This run uses the IHP SG13G2 PDK with a modified .lib file. The gates' delay, capacitance and power values were changed, so the results differ from those of the original IHP SG13G2. The other PDK files (.lef, .gds, wire RC) are unchanged.

===== config.mk =====
export PLATFORM = ihp-sg13g2
export DESIGN_NAME = systolic_skew_feeder
export DESIGN_NICKNAME = d
export VERILOG_FILES = /design/src/rtl/systolic_skew_feeder.sv
export SDC_FILE = /design/constraint.sdc
export NUM_CORES = 2
export LEC_CHECK = 0
export BUFFER_PORTS_ARGS = -buffer_cell sg13g2_buf_2
export CORE_AREA = 24 24 585 588
export CTS_CLUSTER_DIAMETER = 150
export DETAILED_ROUTE_END_ITERATION = 12
export DIE_AREA = 0 0 609 612
export GPL_TIMING_DRIVEN = 0
export LIB_FILES = /design/modified/sg13g2_stdcell_typ_1p20V_25C.lib
export PLACE_DENSITY = 0.73
export SLEW_MARGIN = 20
export SYNTH_ARGS = -nofsm -noshare
export SYNTH_HDL_FRONTEND = slang
export SYNTH_SLANG_ARGS = --single-unit

===== constraint.sdc =====
create_clock -name clk_i -period 56.8 [get_ports clk_i]
set_input_delay 8.52 -clock clk_i [delete_from_list [all_inputs] [get_ports clk_i]]
set_output_delay 8.52 -clock clk_i [all_outputs]
set_load 0.02 [all_outputs]

===== src/rtl/systolic_skew_feeder.sv =====
// Captures a SIZExSIZE matrix on start and streams it into the array lanes with diagonal skew (lane k delayed k steps).
// Outputs decode combinationally from registered state: step 0 appears the cycle after start; stall holds the step and all outputs.
module systolic_skew_feeder #(
   parameter int WIDTH = 16,
   parameter int SIZE  = 10
) (
   input  logic                                  clk_i,
   input  logic                                  rst_i,
   input  logic                                  start_i,
   input  logic [SIZE-1:0][SIZE-1:0][WIDTH-1:0]  a_i,
   input  logic                                  stall_i,
   output logic                                  busy_o,
   output logic [SIZE-1:0][WIDTH-1:0]            lane_data_o,
   output logic [SIZE-1:0]                       lane_valid_o,
   output logic                                  last_o,
   output logic                                  done_o
);

   localparam int STEP_W = $clog2(2*SIZE);
   localparam int IDX_W  = (SIZE > 1) ? $clog2(SIZE) : 1;
   localparam logic [STEP_W-1:0] LAST_STEP = STEP_W'(2*SIZE-2);

   typedef enum logic [1:0] {
      S_IDLE,
      S_STREAM,
      S_DONE
   } state_e;

   state_e                               state_q, state_d;
   logic [STEP_W-1:0]                    step_q, step_d;
   logic [SIZE-1:0][SIZE-1:0][WIDTH-1:0] mat_q;
   logic                                 load;

   always_ff @(posedge clk_i or posedge rst_i) begin
      if (rst_i) begin
         state_q <= S_IDLE;
         step_q  <= '0;
      end else begin
         state_q <= state_d;
         step_q  <= step_d;
      end
   end

   // Matrix is only written on an accepted start, so later changes on a_i never reach the lanes.
   always_ff @(posedge clk_i or posedge rst_i) begin
      if (rst_i) begin
         mat_q <= '0;
      end else if (load) begin
         mat_q <= a_i;
      end
   end

   always_comb begin
      state_d = state_q;
      step_d  = step_q;
      load    = 1'b0;
      case (state_q)
         S_IDLE: begin
            if (start_i) begin
               state_d = S_STREAM;
               step_d  = '0;
               load    = 1'b1;
            end
         end
         S_STREAM: begin
            if (!stall_i) begin
               if (step_q == LAST_STEP) begin
                  state_d = S_DONE;
                  step_d  = '0;
               end else begin
                  step_d = step_q + 1'b1;
               end
            end
         end
         S_DONE: begin
            state_d = S_IDLE;
         end
         default: begin
            state_d = S_IDLE;
            step_d  = '0;
         end
      endcase
   end

   // Lane k carries row (step - k) of column k while that row index lies inside the matrix.
   always_comb begin
      logic [STEP_W-1:0] diff;
      diff         = '0;
      lane_valid_o = '0;
      lane_data_o  = '0;
      for (int k = 0; k < SIZE; k++) begin
         diff = step_q - STEP_W'(k);
         if ((state_q == S_STREAM) && (step_q >= STEP_W'(k)) && (diff < STEP_W'(SIZE))) begin
            lane_valid_o[k] = 1'b1;
            lane_data_o[k]  = mat_q[IDX_W'(diff)][k];
         end
      end
   end

   assign busy_o = (state_q == S_STREAM) || (state_q == S_DONE);
   assign last_o = (state_q == S_STREAM) && (step_q == LAST_STEP);
   assign done_o = (state_q == S_DONE);

endmodule


===== ihp-sg13g2_excerpts/config.mk =====
# Excerpt of ihp-sg13g2/config.mk
# A value set with ?= is a default, which the design's own settings replace.
export DONT_USE_CELLS += \
sg13g2_lgcp_1 \
sg13g2_sighold \
sg13g2_slgcp_1 \
sg13g2_dfrbp_2
export IO_PLACER_V ?= Metal2
export IO_PLACER_H ?= Metal3
export MIN_ROUTING_LAYER    ?= Metal2
export MAX_ROUTING_LAYER    ?= Metal5

===== ihp-sg13g2_excerpts/tech.lef =====
# Excerpt of ihp-sg13g2/lef/sg13g2_tech.lef
LAYER Metal1
  TYPE ROUTING ;
  DIRECTION HORIZONTAL ;
  PITCH 0.42 ;
  WIDTH 0.16 ;
END Metal1
LAYER Metal2
  TYPE ROUTING ;
  DIRECTION VERTICAL ;
  PITCH 0.48 ;
  WIDTH 0.20 ;
END Metal2
LAYER Metal3
  TYPE ROUTING ;
  DIRECTION HORIZONTAL ;
  PITCH 0.42 ;
  WIDTH 0.20 ;
END Metal3
LAYER Metal4
  TYPE ROUTING ;
  DIRECTION VERTICAL ;
  PITCH 0.48 ;
  WIDTH 0.20 ;
END Metal4
LAYER Metal5
  TYPE ROUTING ;
  DIRECTION HORIZONTAL ;
  PITCH 0.42 ;
  WIDTH 0.20 ;
END Metal5
# Excerpt of ihp-sg13g2/lef/sg13g2_stdcell.lef
SITE CoreSite
  CLASS CORE ;
  SIZE 0.48 BY 3.78 ;
END CoreSite

===== ihp-sg13g2_excerpts/setRC.tcl =====
# Excerpt of ihp-sg13g2/setRC.tcl
# kohm/um and pF/um, for estimates until the routed wires are extracted.
set_layer_rc -layer Metal2 -resistance 2.53519E-03 -capacitance 1.69121E-04
set_layer_rc -layer Metal3 -resistance 1.54329E-03 -capacitance 1.82832E-04
set_layer_rc -layer Metal4 -resistance 6.31424E-04 -capacitance 1.66454E-04
set_layer_rc -layer Metal5 -resistance 6.84051E-04 -capacitance 8.57431E-05
set_wire_rc -signal -resistance 2.07259E-03 -capacitance 1.73072E-04
set_wire_rc -clock -resistance 2.48603E-03 -capacitance 1.44812E-04

===== ihp-sg13g2_excerpts/modified/cells.lib =====
/* modified .lib (not the original values) */
/* An excerpt, not the whole library; the values are the modified ones that the flow read. Cells:
   for some kinds of gate, the type with the most instances after synthesis. Some cells of the worst
   setup path after synthesis are included. Some of that path's arcs have their delay table, with
   only the index points near the path's slews and loads. Further tables are examples, with their
   first few index points only. Other cells, attributes and tables are omitted. */
/* /design/modified/sg13g2_stdcell_typ_1p20V_25C.lib (modified) */
library (sg13g2_stdcell_typ_1p20V_25C) {
  delay_model : table_lookup;
  capacitive_load_unit (1,pf);
  leakage_power_unit : "1pW";
  time_unit : "1ns";
  voltage_unit : "1V";
  nom_voltage : 1.2;
  power_lut_template (POWER_7x7ds1) {
    variable_1 : input_transition_time;
    variable_2 : total_output_net_capacitance;
  }
  lu_table_template (TIMING_DELAY_7x7ds1) {
    variable_1 : input_net_transition;
    variable_2 : total_output_net_capacitance;
  }
  power_lut_template (passive_POWER_7x1ds1) {
    variable_1 : input_transition_time;
  }
  cell (sg13g2_a21oi_1) {
    area : 9.072;
    cell_leakage_power : 155.689;
    pin (Y) {
      direction : "output";
      function : "!((A1*A2)+B1)";
      timing () {
        related_pin : "A1";
        timing_sense : negative_unate;
        timing_type : combinational;
        cell_rise (TIMING_DELAY_7x7ds1) {
          index_1 ("0.0186, 0.0966, 0.174");
          index_2 ("0.001, 0.0234, 0.039");
          values ( \
            "0.0483175, 0.184064, 0.276798", \
            "0.0748272, 0.217497, 0.310668", \
            "0.0893387, 0.245606, 0.339962" \
          );
        }
      }
    }
    pin (A1) {
      direction : "input";
      capacitance : 0.00319476;
    }
    pin (A2) {
      direction : "input";
      capacitance : 0.00323246;
    }
    pin (B1) {
      direction : "input";
      capacitance : 0.00305099;
    }
  }
  cell (sg13g2_and2_1) {
    area : 9.072;
    cell_leakage_power : 134.858;
    pin (X) {
      direction : "output";
      function : "(A*B)";
      timing () {
        related_pin : "A";
        timing_sense : positive_unate;
        timing_type : combinational;
        cell_rise (TIMING_DELAY_7x7ds1) {
          index_1 ("0.0186, 0.0966, 0.174");
          index_2 ("0.001, 0.0234, 0.039");
          values ( \
            "0.0616567, 0.125626, 0.16627", \
            "0.0915931, 0.156468, 0.197041", \
            "0.111238, 0.176881, 0.217665" \
          );
        }
      }
    }
    pin (A) {
      direction : "input";
      capacitance : 0.00183064;
    }
    pin (B) {
      direction : "input";
      capacitance : 0.00182601;
    }
  }
  cell (sg13g2_buf_8) {
    area : 23.5872;
    cell_leakage_power : 921.278;
    pin (X) {
      direction : "output";
      function : "A";
      timing () {
        related_pin : "A";
        timing_sense : positive_unate;
        timing_type : combinational;
        cell_rise (TIMING_DELAY_7x7ds1) {
          index_1 ("0.0186, 0.0966");
          index_2 ("0.001, 0.1872");
          values ( \
            "0.0854817, 0.196928", \
            "0.143328, 0.256573" \
          );
        }
      }
      internal_power () {
        related_pin : "A";
        rise_power (POWER_7x7ds1) {
          index_1 ("0.0186, 0.0966");
          index_2 ("0.001, 0.1872, 0.312");
          values ( \
            "0.0594187, 0.0662143, 0.066558", \
            "0.0582482, 0.0629505, 0.0645765" \
          );
        }
      }
    }
    pin (A) {
      direction : "input";
      capacitance : 0.00702394;
    }
  }
  cell (sg13g2_dfrbpq_1) {
    area : 48.9888;
    cell_leakage_power : 546.252;
    pin (Q) {
      direction : "output";
      function : "IQ";
      timing () {
        related_pin : "CLK";
        timing_sense : non_unate;
        timing_type : rising_edge;
        cell_fall (TIMING_DELAY_7x7ds1) {
          index_1 ("0.0186, 0.0966");
          index_2 ("0.001, 0.0234");
          values ( \
            "0.140399, 0.190297", \
            "0.174624, 0.224636" \
          );
        }
      }
    }
    pin (CLK) {
      direction : "input";
      capacitance : 0.00202187;
      internal_power () {
        rise_power (passive_POWER_7x1ds1) {
          index_1 ("0.0186, 0.0966, 0.174");
          values ( \
            "0.015576, 0.0150313, 0.0150685" \
          );
        }
      }
    }
    pin (D) {
      direction : "input";
      capacitance : 0.00103632;
    }
    pin (RESET_B) {
      direction : "input";
      capacitance : 0.00371326;
    }
    ff (IQ,IQN) {
      clear : "RESET_B'";
      clocked_on : "CLK";
      next_state : "D";
    }
  }
  cell (sg13g2_inv_1) {
    area : 5.4432;
    cell_leakage_power : 56.0728;
    pin (Y) {
      direction : "output";
      function : "!(A)";
      timing () {
        related_pin : "A";
        timing_sense : negative_unate;
        timing_type : combinational;
        cell_rise (TIMING_DELAY_7x7ds1) {
          index_1 ("0.0186, 0.0966, 0.174");
          index_2 ("0.001, 0.0234");
          values ( \
            "0.0187139, 0.0772562", \
            "0.0362484, 0.115915", \
            "0.045008, 0.146537" \
          );
        }
      }
    }
    pin (A) {
      direction : "input";
      capacitance : 0.00298215;
    }
  }
  cell (sg13g2_mux2_1) {
    area : 18.144;
    cell_leakage_power : 197.071;
    pin (X) {
      direction : "output";
      function : "(!S*A0)+(S*A1)";
      timing () {
        related_pin : "A0";
        timing_sense : positive_unate;
        timing_type : combinational;
        cell_rise (TIMING_DELAY_7x7ds1) {
          index_1 ("0.0186, 0.0966");
          index_2 ("0.001, 0.0234");
          values ( \
            "0.123642, 0.234164", \
            "0.179222, 0.290264" \
          );
        }
      }
      internal_power () {
        related_pin : "S";
        rise_power (POWER_7x7ds1) {
          index_1 ("0.0186, 0.0966, 0.174");
          index_2 ("0.001, 0.0234, 0.039");
          values ( \
            "0.0127982, 0.0133349, 0.0133737", \
            "0.0126695, 0.0131789, 0.0132612", \
            "0.0126255, 0.0130351, 0.0131219" \
          );
        }
      }
    }
    pin (A0) {
      direction : "input";
      capacitance : 0.00225225;
    }
    pin (A1) {
      direction : "input";
      capacitance : 0.00233653;
    }
    pin (S) {
      direction : "input";
      capacitance : 0.00409075;
    }
  }
  cell (sg13g2_nand2_1) {
    area : 7.2576;
    cell_leakage_power : 94.2449;
    pin (Y) {
      direction : "output";
      function : "!(A*B)";
    }
    pin (A) {
      direction : "input";
      capacitance : 0.00294365;
    }
    pin (B) {
      direction : "input";
      capacitance : 0.00303768;
    }
  }
  cell (sg13g2_nand2b_2) {
    area : 14.5152;
    pin (Y) {
      direction : "output";
      function : "!(!A_N*B)";
      timing () {
        related_pin : "A_N";
        timing_sense : positive_unate;
        timing_type : combinational;
        cell_fall (TIMING_DELAY_7x7ds1) {
          index_1 ("0.0186, 0.0966");
          index_2 ("0.001, 0.0468, 0.078");
          values ( \
            "0.0951614, 0.212703, 0.288121", \
            "0.138297, 0.256093, 0.331608" \
          );
        }
      }
    }
    pin (A_N) {
      direction : "input";
      capacitance : 0.00224367;
    }
    pin (B) {
      direction : "input";
      capacitance : 0.00572797;
    }
  }
  cell (sg13g2_nor2_1) {
    area : 7.2576;
    cell_leakage_power : 70.485;
    pin (Y) {
      direction : "output";
      function : "!(A+B)";
    }
    pin (A) {
      direction : "input";
      capacitance : 0.00291905;
    }
    pin (B) {
      direction : "input";
      capacitance : 0.0028023;
    }
  }
  cell (sg13g2_nor2_2) {
    area : 10.8864;
    pin (Y) {
      direction : "output";
      function : "!(A+B)";
      timing () {
        related_pin : "B";
        timing_sense : negative_unate;
        timing_type : combinational;
        cell_rise (TIMING_DELAY_7x7ds1) {
          index_1 ("0.0186, 0.0966, 0.174");
          index_2 ("0.001, 0.0234");
          values ( \
            "0.0366519, 0.117194", \
            "0.0608702, 0.157226", \
            "0.0733323, 0.190703" \
          );
        }
      }
    }
    pin (A) {
      direction : "input";
      capacitance : 0.00557119;
    }
    pin (B) {
      direction : "input";
      capacitance : 0.00538015;
    }
  }
  cell (sg13g2_o21ai_1) {
    area : 9.072;
    cell_leakage_power : 102.578;
    pin (Y) {
      direction : "output";
      function : "!((A1+A2)*B1)";
      timing () {
        related_pin : "A1";
        timing_sense : negative_unate;
        timing_type : combinational;
        cell_rise (TIMING_DELAY_7x7ds1) {
          index_1 ("0.0186, 0.0966, 0.174");
          index_2 ("0.001, 0.0234");
          values ( \
            "0.0795414, 0.266116", \
            "0.113464, 0.304678", \
            "0.135522, 0.33768" \
          );
        }
      }
    }
    pin (A1) {
      direction : "input";
      capacitance : 0.00323669;
    }
    pin (A2) {
      direction : "input";
      capacitance : 0.00320698;
    }
    pin (B1) {
      direction : "input";
      capacitance : 0.00308124;
    }
  }
  cell (sg13g2_or3_1) {
    area : 12.7008;
    cell_leakage_power : 126.8;
    pin (X) {
      direction : "output";
      function : "(A+B+C)";
      timing () {
        related_pin : "A";
        timing_sense : positive_unate;
        timing_type : combinational;
        cell_rise (TIMING_DELAY_7x7ds1) {
          index_1 ("0.0186, 0.0966");
          index_2 ("0.001, 0.0234, 0.039");
          values ( \
            "0.0845689, 0.173178, 0.230438", \
            "0.138129, 0.227255, 0.284463" \
          );
        }
      }
    }
    pin (A) {
      direction : "input";
      capacitance : 0.00197161;
    }
    pin (B) {
      direction : "input";
      capacitance : 0.001921;
    }
    pin (C) {
      direction : "input";
      capacitance : 0.00182634;
    }
  }
  cell (sg13g2_xnor2_1) {
    area : 14.5152;
    cell_leakage_power : 149.971;
    pin (Y) {
      direction : "output";
      function : "!(A^B)";
      timing () {
        related_pin : "A";
        timing_sense : non_unate;
        timing_type : combinational;
        cell_rise (TIMING_DELAY_7x7ds1) {
          index_1 ("0.0186, 0.0966");
          index_2 ("0.001, 0.0234, 0.039");
          values ( \
            "0.0620116, 0.212513, 0.315036", \
            "0.0934091, 0.249185, 0.352122" \
          );
        }
      }
    }
    pin (A) {
      direction : "input";
      capacitance : 0.00455365;
    }
    pin (B) {
      direction : "input";
      capacitance : 0.00412153;
    }
  }
}

Results with the modified .lib:
# ---- Use of the excerpt's cells after synthesis
# lib_cell count area_um2
set synth_cells_by_type {}
lappend synth_cells_by_type {mux2_1 1742 31606.8}
lappend synth_cells_by_type {dfrbpq_1 1607 78725.0}
lappend synth_cells_by_type {buf_8 264 6227.0}
lappend synth_cells_by_type {o21ai_1 181 1642.0}
lappend synth_cells_by_type {a21oi_1 153 1388.0}
lappend synth_cells_by_type {nand2_1 105 762.0}
lappend synth_cells_by_type {nor2_1 53 384.7}
lappend synth_cells_by_type {and2_1 25 226.8}
lappend synth_cells_by_type {inv_1 12 65.3}
lappend synth_cells_by_type {nand2b_2 7 101.6}
lappend synth_cells_by_type {xnor2_1 5 72.6}
lappend synth_cells_by_type {or3_1 5 63.5}
lappend synth_cells_by_type {nor2_2 4 43.5}
lappend synth_cells_by_type {{types not in the excerpt (19)} 819 16195.1}
lappend synth_cells_by_type {total 4982 137504.1}

# ---- Worst setup path after synthesis, arc by arc
# Ideal clock, no wire load.
dict set report synth_launch {
  kind {flip-flop to output port}
  launch_clk_at_ns 0.0000
}
# lib_cell arc edges in_slew_ns output_load_pF arc_delay_ns out_arrival_ns
set synth_path_arcs {}
lappend synth_path_arcs {dfrbpq_1 {CLK -> Q} {rise -> fall} 0.0000 0.0069 0.1454 0.1454}
lappend synth_path_arcs {buf_8 {A -> X} {fall -> fall} 0.0286 0.0123 0.1098 0.2552}
lappend synth_path_arcs {nand2b_2 {A_N -> Y} {fall -> fall} 0.0316 0.0069 0.1175 0.3727}
lappend synth_path_arcs {buf_8 {A -> X} {fall -> fall} 0.0418 0.0304 0.1293 0.5020}
lappend synth_path_arcs {nor2_2 {B -> Y} {fall -> rise} 0.0423 0.0071 0.0674 0.5694}
lappend synth_path_arcs {buf_8 {A -> X} {rise -> rise} 0.0606 0.0204 0.1283 0.6977}
lappend synth_path_arcs {nand2_2 {B -> Y} {rise -> fall} 0.0392 0.0069 0.0600 0.7578}
lappend synth_path_arcs {buf_8 {A -> X} {fall -> fall} 0.0416 0.0232 0.1252 0.8830}
lappend synth_path_arcs {nand2b_2 {A_N -> Y} {fall -> fall} 0.0383 0.0069 0.1212 1.0042}
lappend synth_path_arcs {buf_8 {A -> X} {fall -> fall} 0.0578 0.0326 0.1422 1.1464}
lappend synth_path_arcs {buf_16 {A -> X} {fall -> fall} 0.0443 0.0315 0.1236 1.2700}
lappend synth_path_arcs {o21ai_1 {A1 -> Y} {fall -> rise} 0.0348 0.0200 0.2456 1.5157}
dict set report synth_capture {
  arrival_time_ns 1.5157
  required_ns 48.2800
  slack_ns 46.7643
}

Results with the modified .lib:
==> metrics.txt <==
# TYPE chip_impl_metric gauge
chip_impl_info{name="run_status",value="finished, violations left"} 1
chip_impl_info{name="failed_checks",value="max-fanout violations"} 1
chip_impl_metric{name="pwr_density_cell",unit="nW/um2"} 41.1
chip_impl_metric{name="finalNetCount",unit=""} 9230
chip_impl_metric{name="drc",unit=""} 0
chip_impl_metric{name="start_util",unit="%"} 43.8
chip_impl_metric{name="yosys.cell_types.count",unit=""} 32
chip_impl_metric{name="worst_path_largest_cell_delay",unit="ns"} 0.80
chip_impl_metric{name="critical_path_required",unit="ns"} 48.28
chip_impl_metric{name="drt-initial-drc-count",unit=""} 5569
chip_impl_metric{name="core.rowCount",unit=""} 148
chip_impl_info{name="max_layer_used",value="Metal5"} 1
chip_impl_metric{name="mappedNetlistArea",unit="um2"} 138000
chip_impl_metric{name="final-max-slew-violation-count",unit=""} 0
chip_impl_metric{name="maxCapViolCount",unit=""} 0
chip_impl_metric{name="finish.cell_count_without_fillers",unit=""} 7648
chip_impl_metric{name="synth.yosys.seq_area_share",unit="%"} 57.3
chip_impl_metric{name="worstPathMaxFanout",unit=""} 8
chip_impl_metric{name="route.metal4.wl",unit="um"} 31900
chip_impl_metric{name="route.detailed.wl_per_inst",unit="um"} 72.2
chip_impl_metric{name="static-leakage-power",unit="nW"} 11400
chip_impl_metric{name="ir_worst_vdd",unit="uV"} 1610
chip_impl_info{name="tritoncts_clock_tree",value="done"} 1
chip_impl_info{name="cpMaxStageDelayCell",value="sg13g2_buf_1"} 1
chip_impl_metric{name="ys_warn_count",unit=""} 1
chip_impl_metric{name="min_path_cells",unit=""} 1
chip_impl_info{name="hold-path-endpoint",value="mat_q[503]$_DFFE_PP0P_"} 1
chip_impl_metric{name="die_area",unit="um2"} 373000
chip_impl_info{name="crit_chain",value="buf_8, buf_16, buf_1, buf_8, buf_8, buf_1, buf_8, buf_1, mux4_1, o21ai_1, a21oi_1, buf_2"} 1
chip_impl_info{name="cts.root.buffer_cell",value="sg13g2_buf_16"} 1
chip_impl_metric{name="crit_arrival",unit="ns"} 5.42
chip_impl_metric{name="io_pins",unit=""} 1777
chip_impl_metric{name="syn_avg_cell_area",unit="um2"} 27.6
chip_impl_info{name="start_kind",value="flip-flop"} 1
chip_impl_metric{name="hpwlAfterDp",unit="um"} 468000
chip_impl_info{name="worst_setup_path_end_kind",value="output port"} 1
chip_impl_metric{name="cts_setup_buffers",unit=""} 0
chip_impl_info{name="hold_path_class",value="flip-flop to flip-flop"} 1
chip_impl_metric{name="fanout_violations",unit=""} 4
chip_impl_info{name="min_from",value="mat_q[503]$_DFFE_PP0P_"} 1
chip_impl_metric{name="grt_pass1_vias",unit=""} 59500
chip_impl_metric{name="dr.pass1.iters",unit=""} 5
chip_impl_metric{name="ctsResizeCount",unit=""} 0
chip_impl_metric{name="post_drt_via_cell_ratio",unit=""} 7.62
chip_impl_metric{name="detail-route-antenna-nets",unit=""} 0
chip_impl_metric{name="clk_path_buf_depth",unit=""} 4
chip_impl_metric{name="drt-total-wl",unit="um"} 552000
chip_impl_info{name="grt_setup_unrepaired",value="false"} 1
chip_impl_metric{name="final.period_utilization",unit="%"} 24.5
chip_impl_metric{name="port-buffer-count",unit=""} 1775
chip_impl_metric{name="syn_to_final_growth",unit="%"} 23.6
chip_impl_metric{name="setup_violations",unit=""} 0
chip_impl_metric{name="clock_skew",unit="ns"} 0.0323
chip_impl_metric{name="gp_congestion",unit=""} 0.689
chip_impl_metric{name="r2r_setup_slack",unit="ns"} 52.41
chip_impl_metric{name="synth-compound-area-share",unit="%"} 4.10
chip_impl_info{name="ys.flop_type",value="sg13g2_dfrbpq_1"} 1
chip_impl_metric{name="synth_xor_xnor_area_share",unit="%"} 0.0528
chip_impl_metric{name="cts.htree.levels",unit=""} 5
chip_impl_metric{name="die_w",unit="um"} 609
chip_impl_info{name="synth_comb_area_leader",value="multiplexers"} 1
chip_impl_metric{name="holdBufCountCts",unit=""} 0
chip_impl_metric{name="total_core_area",unit="um2"} 314000
chip_impl_metric{name="die-height",unit="um"} 612
chip_impl_metric{name="cts_inserted_buffers",unit=""} 250
chip_impl_metric{name="clkSinkCount",unit=""} 1607
chip_impl_info{name="crit_path_frequent_cell",value="sg13g2_buf_8"} 1
chip_impl_metric{name="synth-simple-area-share",unit="%"} 2.43
chip_impl_metric{name="clk_latency",unit="ns"} 0.74
chip_impl_metric{name="proportion_of_synthesized_area_in_mux_cells",unit="%"} 30.1
chip_impl_metric{name="slew-limit-headroom",unit="%"} 48.8
chip_impl_metric{name="globalRouteTotalUtil",unit="%"} 18.3
chip_impl_metric{name="worst_pin_slew",unit="ns"} 1.29
chip_impl_metric{name="metal2_length",unit="um"} 257000
chip_impl_metric{name="via_count",unit=""} 58300
chip_impl_metric{name="metal3WireLength",unit="um"} 261000
chip_impl_metric{name="grt_first_pass_wirelength",unit="um"} 701000
chip_impl_metric{name="final_hold_viol_count",unit=""} 0
chip_impl_metric{name="yosys_register_bits",unit=""} 1607
chip_impl_metric{name="grt_start_max_net_pins",unit=""} 17
chip_impl_metric{name="nFillCells",unit=""} 15600
chip_impl_info{name="crit-reg2reg-capture",value="step_q[0]$_DFFE_PP0P_"} 1
chip_impl_metric{name="final.setup.tns",unit="ns"} 0
chip_impl_info{name="crit_type",value="flip-flop to output port"} 1
chip_impl_metric{name="ff_to_ff_path_depth",unit=""} 11
chip_impl_metric{name="maxClockFrequency",unit="MHz"} 71.7
chip_impl_metric{name="postSynthCellCount",unit=""} 4982
chip_impl_metric{name="drive_above_1_share",unit="%"} 32.4
chip_impl_info{name="startpoint_of_the_worst_slack_reg_to_reg_timing_path",value="step_q[0]$_DFFE_PP0P_"} 1
chip_impl_metric{name="synth_fp_nets",unit=""} 6586
chip_impl_metric{name="tap-cell-count",unit=""} 0
chip_impl_metric{name="worst_setup_hold_path_clk_slew",unit="ns"} 0.04
chip_impl_metric{name="min_period",unit="ns"} 13.94
chip_impl_metric{name="placed_cells",unit=""} 7374
chip_impl_metric{name="antenna_found_initial",unit=""} 30
chip_impl_metric{name="grt_remaining_overflow",unit=""} 0
[per-layer routing]
metal,global-route usage [%],vias to the layer above
Metal5,0.286,-
Metal4,1.58,126
Metal3,31.3,2807
Metal2,41.1,30000
Metal1,-,25400
[flip-flops by register name, summed over array words and instances, names as in the netlist]
signal	flops
step_q	5
state_q	2
mat_q	1600
[worst max-delay path, delay by kind of cell, from the launching register on]
family | cells | cell delay (ns)
mux | 1 | 0.72
flops | 1 | 0.17
compound gates | 2 | 0.49
buf+inv | 9 | 3.25
[logic make-up (layout without fill, tap and decap cells)]
| family | after synthesis | in the layout |
|---|---|---|
| other cells | 0 | 14 |
| flops | 1607 | 1607 |
| xor+xnor | 5 | 5 |
| mux | 2000 | 2000 |
| simple gates | 387 | 387 |
| buf+inv | 429 | 3081 |
| compound gates | 554 | 554 |
[area by class of cell]
class	count	area, um2	share of cell area (%)
diodes	14	76.2	0.0448
plain buffers	417	8220	4.84
clock buffers	260	11800	6.92
inverters	12	65.3	0.0384
multi-input cells	2946	50500	29.7
flip-flops and latches	1607	78700	46.3
repair buffers	2392	20600	12.1
[per-stage QoR]
stage	instance area (um2)	utilization, %	total power, mW	hold WS, ns	setup WS, ns
2_1_floorplan	138000	-	4.96	0.333	30.48
6_report	170000	54.2	6.98	0.356	42.86
3_3_place_gp	154000	49.0	5.71	0.345	20.38
3_5_place_dp	158000	50.4	5.58	0.348	43.49
5_1_grt	170000	54.2	7.12	0.364	42.34
4_1_cts	170000	54.2	6.93	0.358	42.48
[cells in the mapped netlist (4+ instances only)]
master           instances  area (um2)
sg13g2_and2_1           25         227
sg13g2_a21oi_2          10         145
sg13g2_buf_4            90        1310
sg13g2_nand2b_1         92         835
sg13g2_or3_1             5        63.5
sg13g2_a22oi_1         150        1630
sg13g2_o21ai_1         181        1640
sg13g2_xnor2_1           5        72.6
sg13g2_nor2b_1          46         417
sg13g2_a21o_1           17         216
sg13g2_inv_1            12        65.3
sg13g2_nor2_2            4        43.5
sg13g2_buf_1            14         102
sg13g2_nor2_1           53         385
sg13g2_buf_16            4         181
sg13g2_nand2b_2          7         102
sg13g2_nand2_2          12         131
sg13g2_nand3_1           9        81.6
sg13g2_buf_8           264        6230
sg13g2_nor3_1           20         181
sg13g2_buf_2            45         408
sg13g2_mux2_1         1742       31600
sg13g2_a21oi_1         153        1390
sg13g2_a221oi_1         43         624
sg13g2_nand2_1         105         762
sg13g2_dfrbpq_1       1607       78700
sg13g2_mux4_1          258        9830
[where the power goes]
group / internal (mW) / switching [mW] / total [mW]
Combinational: 1.31 / 0.836 / 2.14
Sequential: 3.24 / 0.210 / 3.45
Clock: 1.06 / 0.311 / 1.38
[layout by cell type, fill, tap and decap left out, drive strengths merged]
cell type / count
inv: 12
and2: 25
a22oi: 150
nand2b: 99
mux4: 258
nand3: 9
nand2: 117
a221oi: 43
mux2: 1742
o21ai: 181
or2: 3
dfrbpq: 1607
nor2b: 49
a21oi: 163
a21o: 17
antennanp: 14
or3: 5
nor3: 21
and3: 1
or4: 1
xnor2: 5
buf: 3069
nor2: 57
[how the worst max path moves through the flow]
| stage | start | endpoint | slack [ns] | cells past startpoint |
|---|---|---|---|---|
| after global routing | step_q[0]$_DFFE_PP0P_ | lane_data_o[47] | 42.34 | 12 |
| after global placement | rst_i | mat_q[183]$_DFFE_PP0P_ | 20.38 | 2 |
| after CTS | step_q[0]$_DFFE_PP0P_ | lane_data_o[47] | 42.48 | 12 |
| final | step_q[0]$_DFFE_PP0P_ | lane_data_o[47] | 42.86 | 12 |
| after detailed placement | step_q[0]$_DFFE_PP0P_ | lane_data_o[47] | 43.49 | 12 |
| after floorplan | rst_i | mat_q[0]$_DFFE_PP0P_ | 30.48 | 1 |
Note: power is estimated with default switching activity, not from simulation.
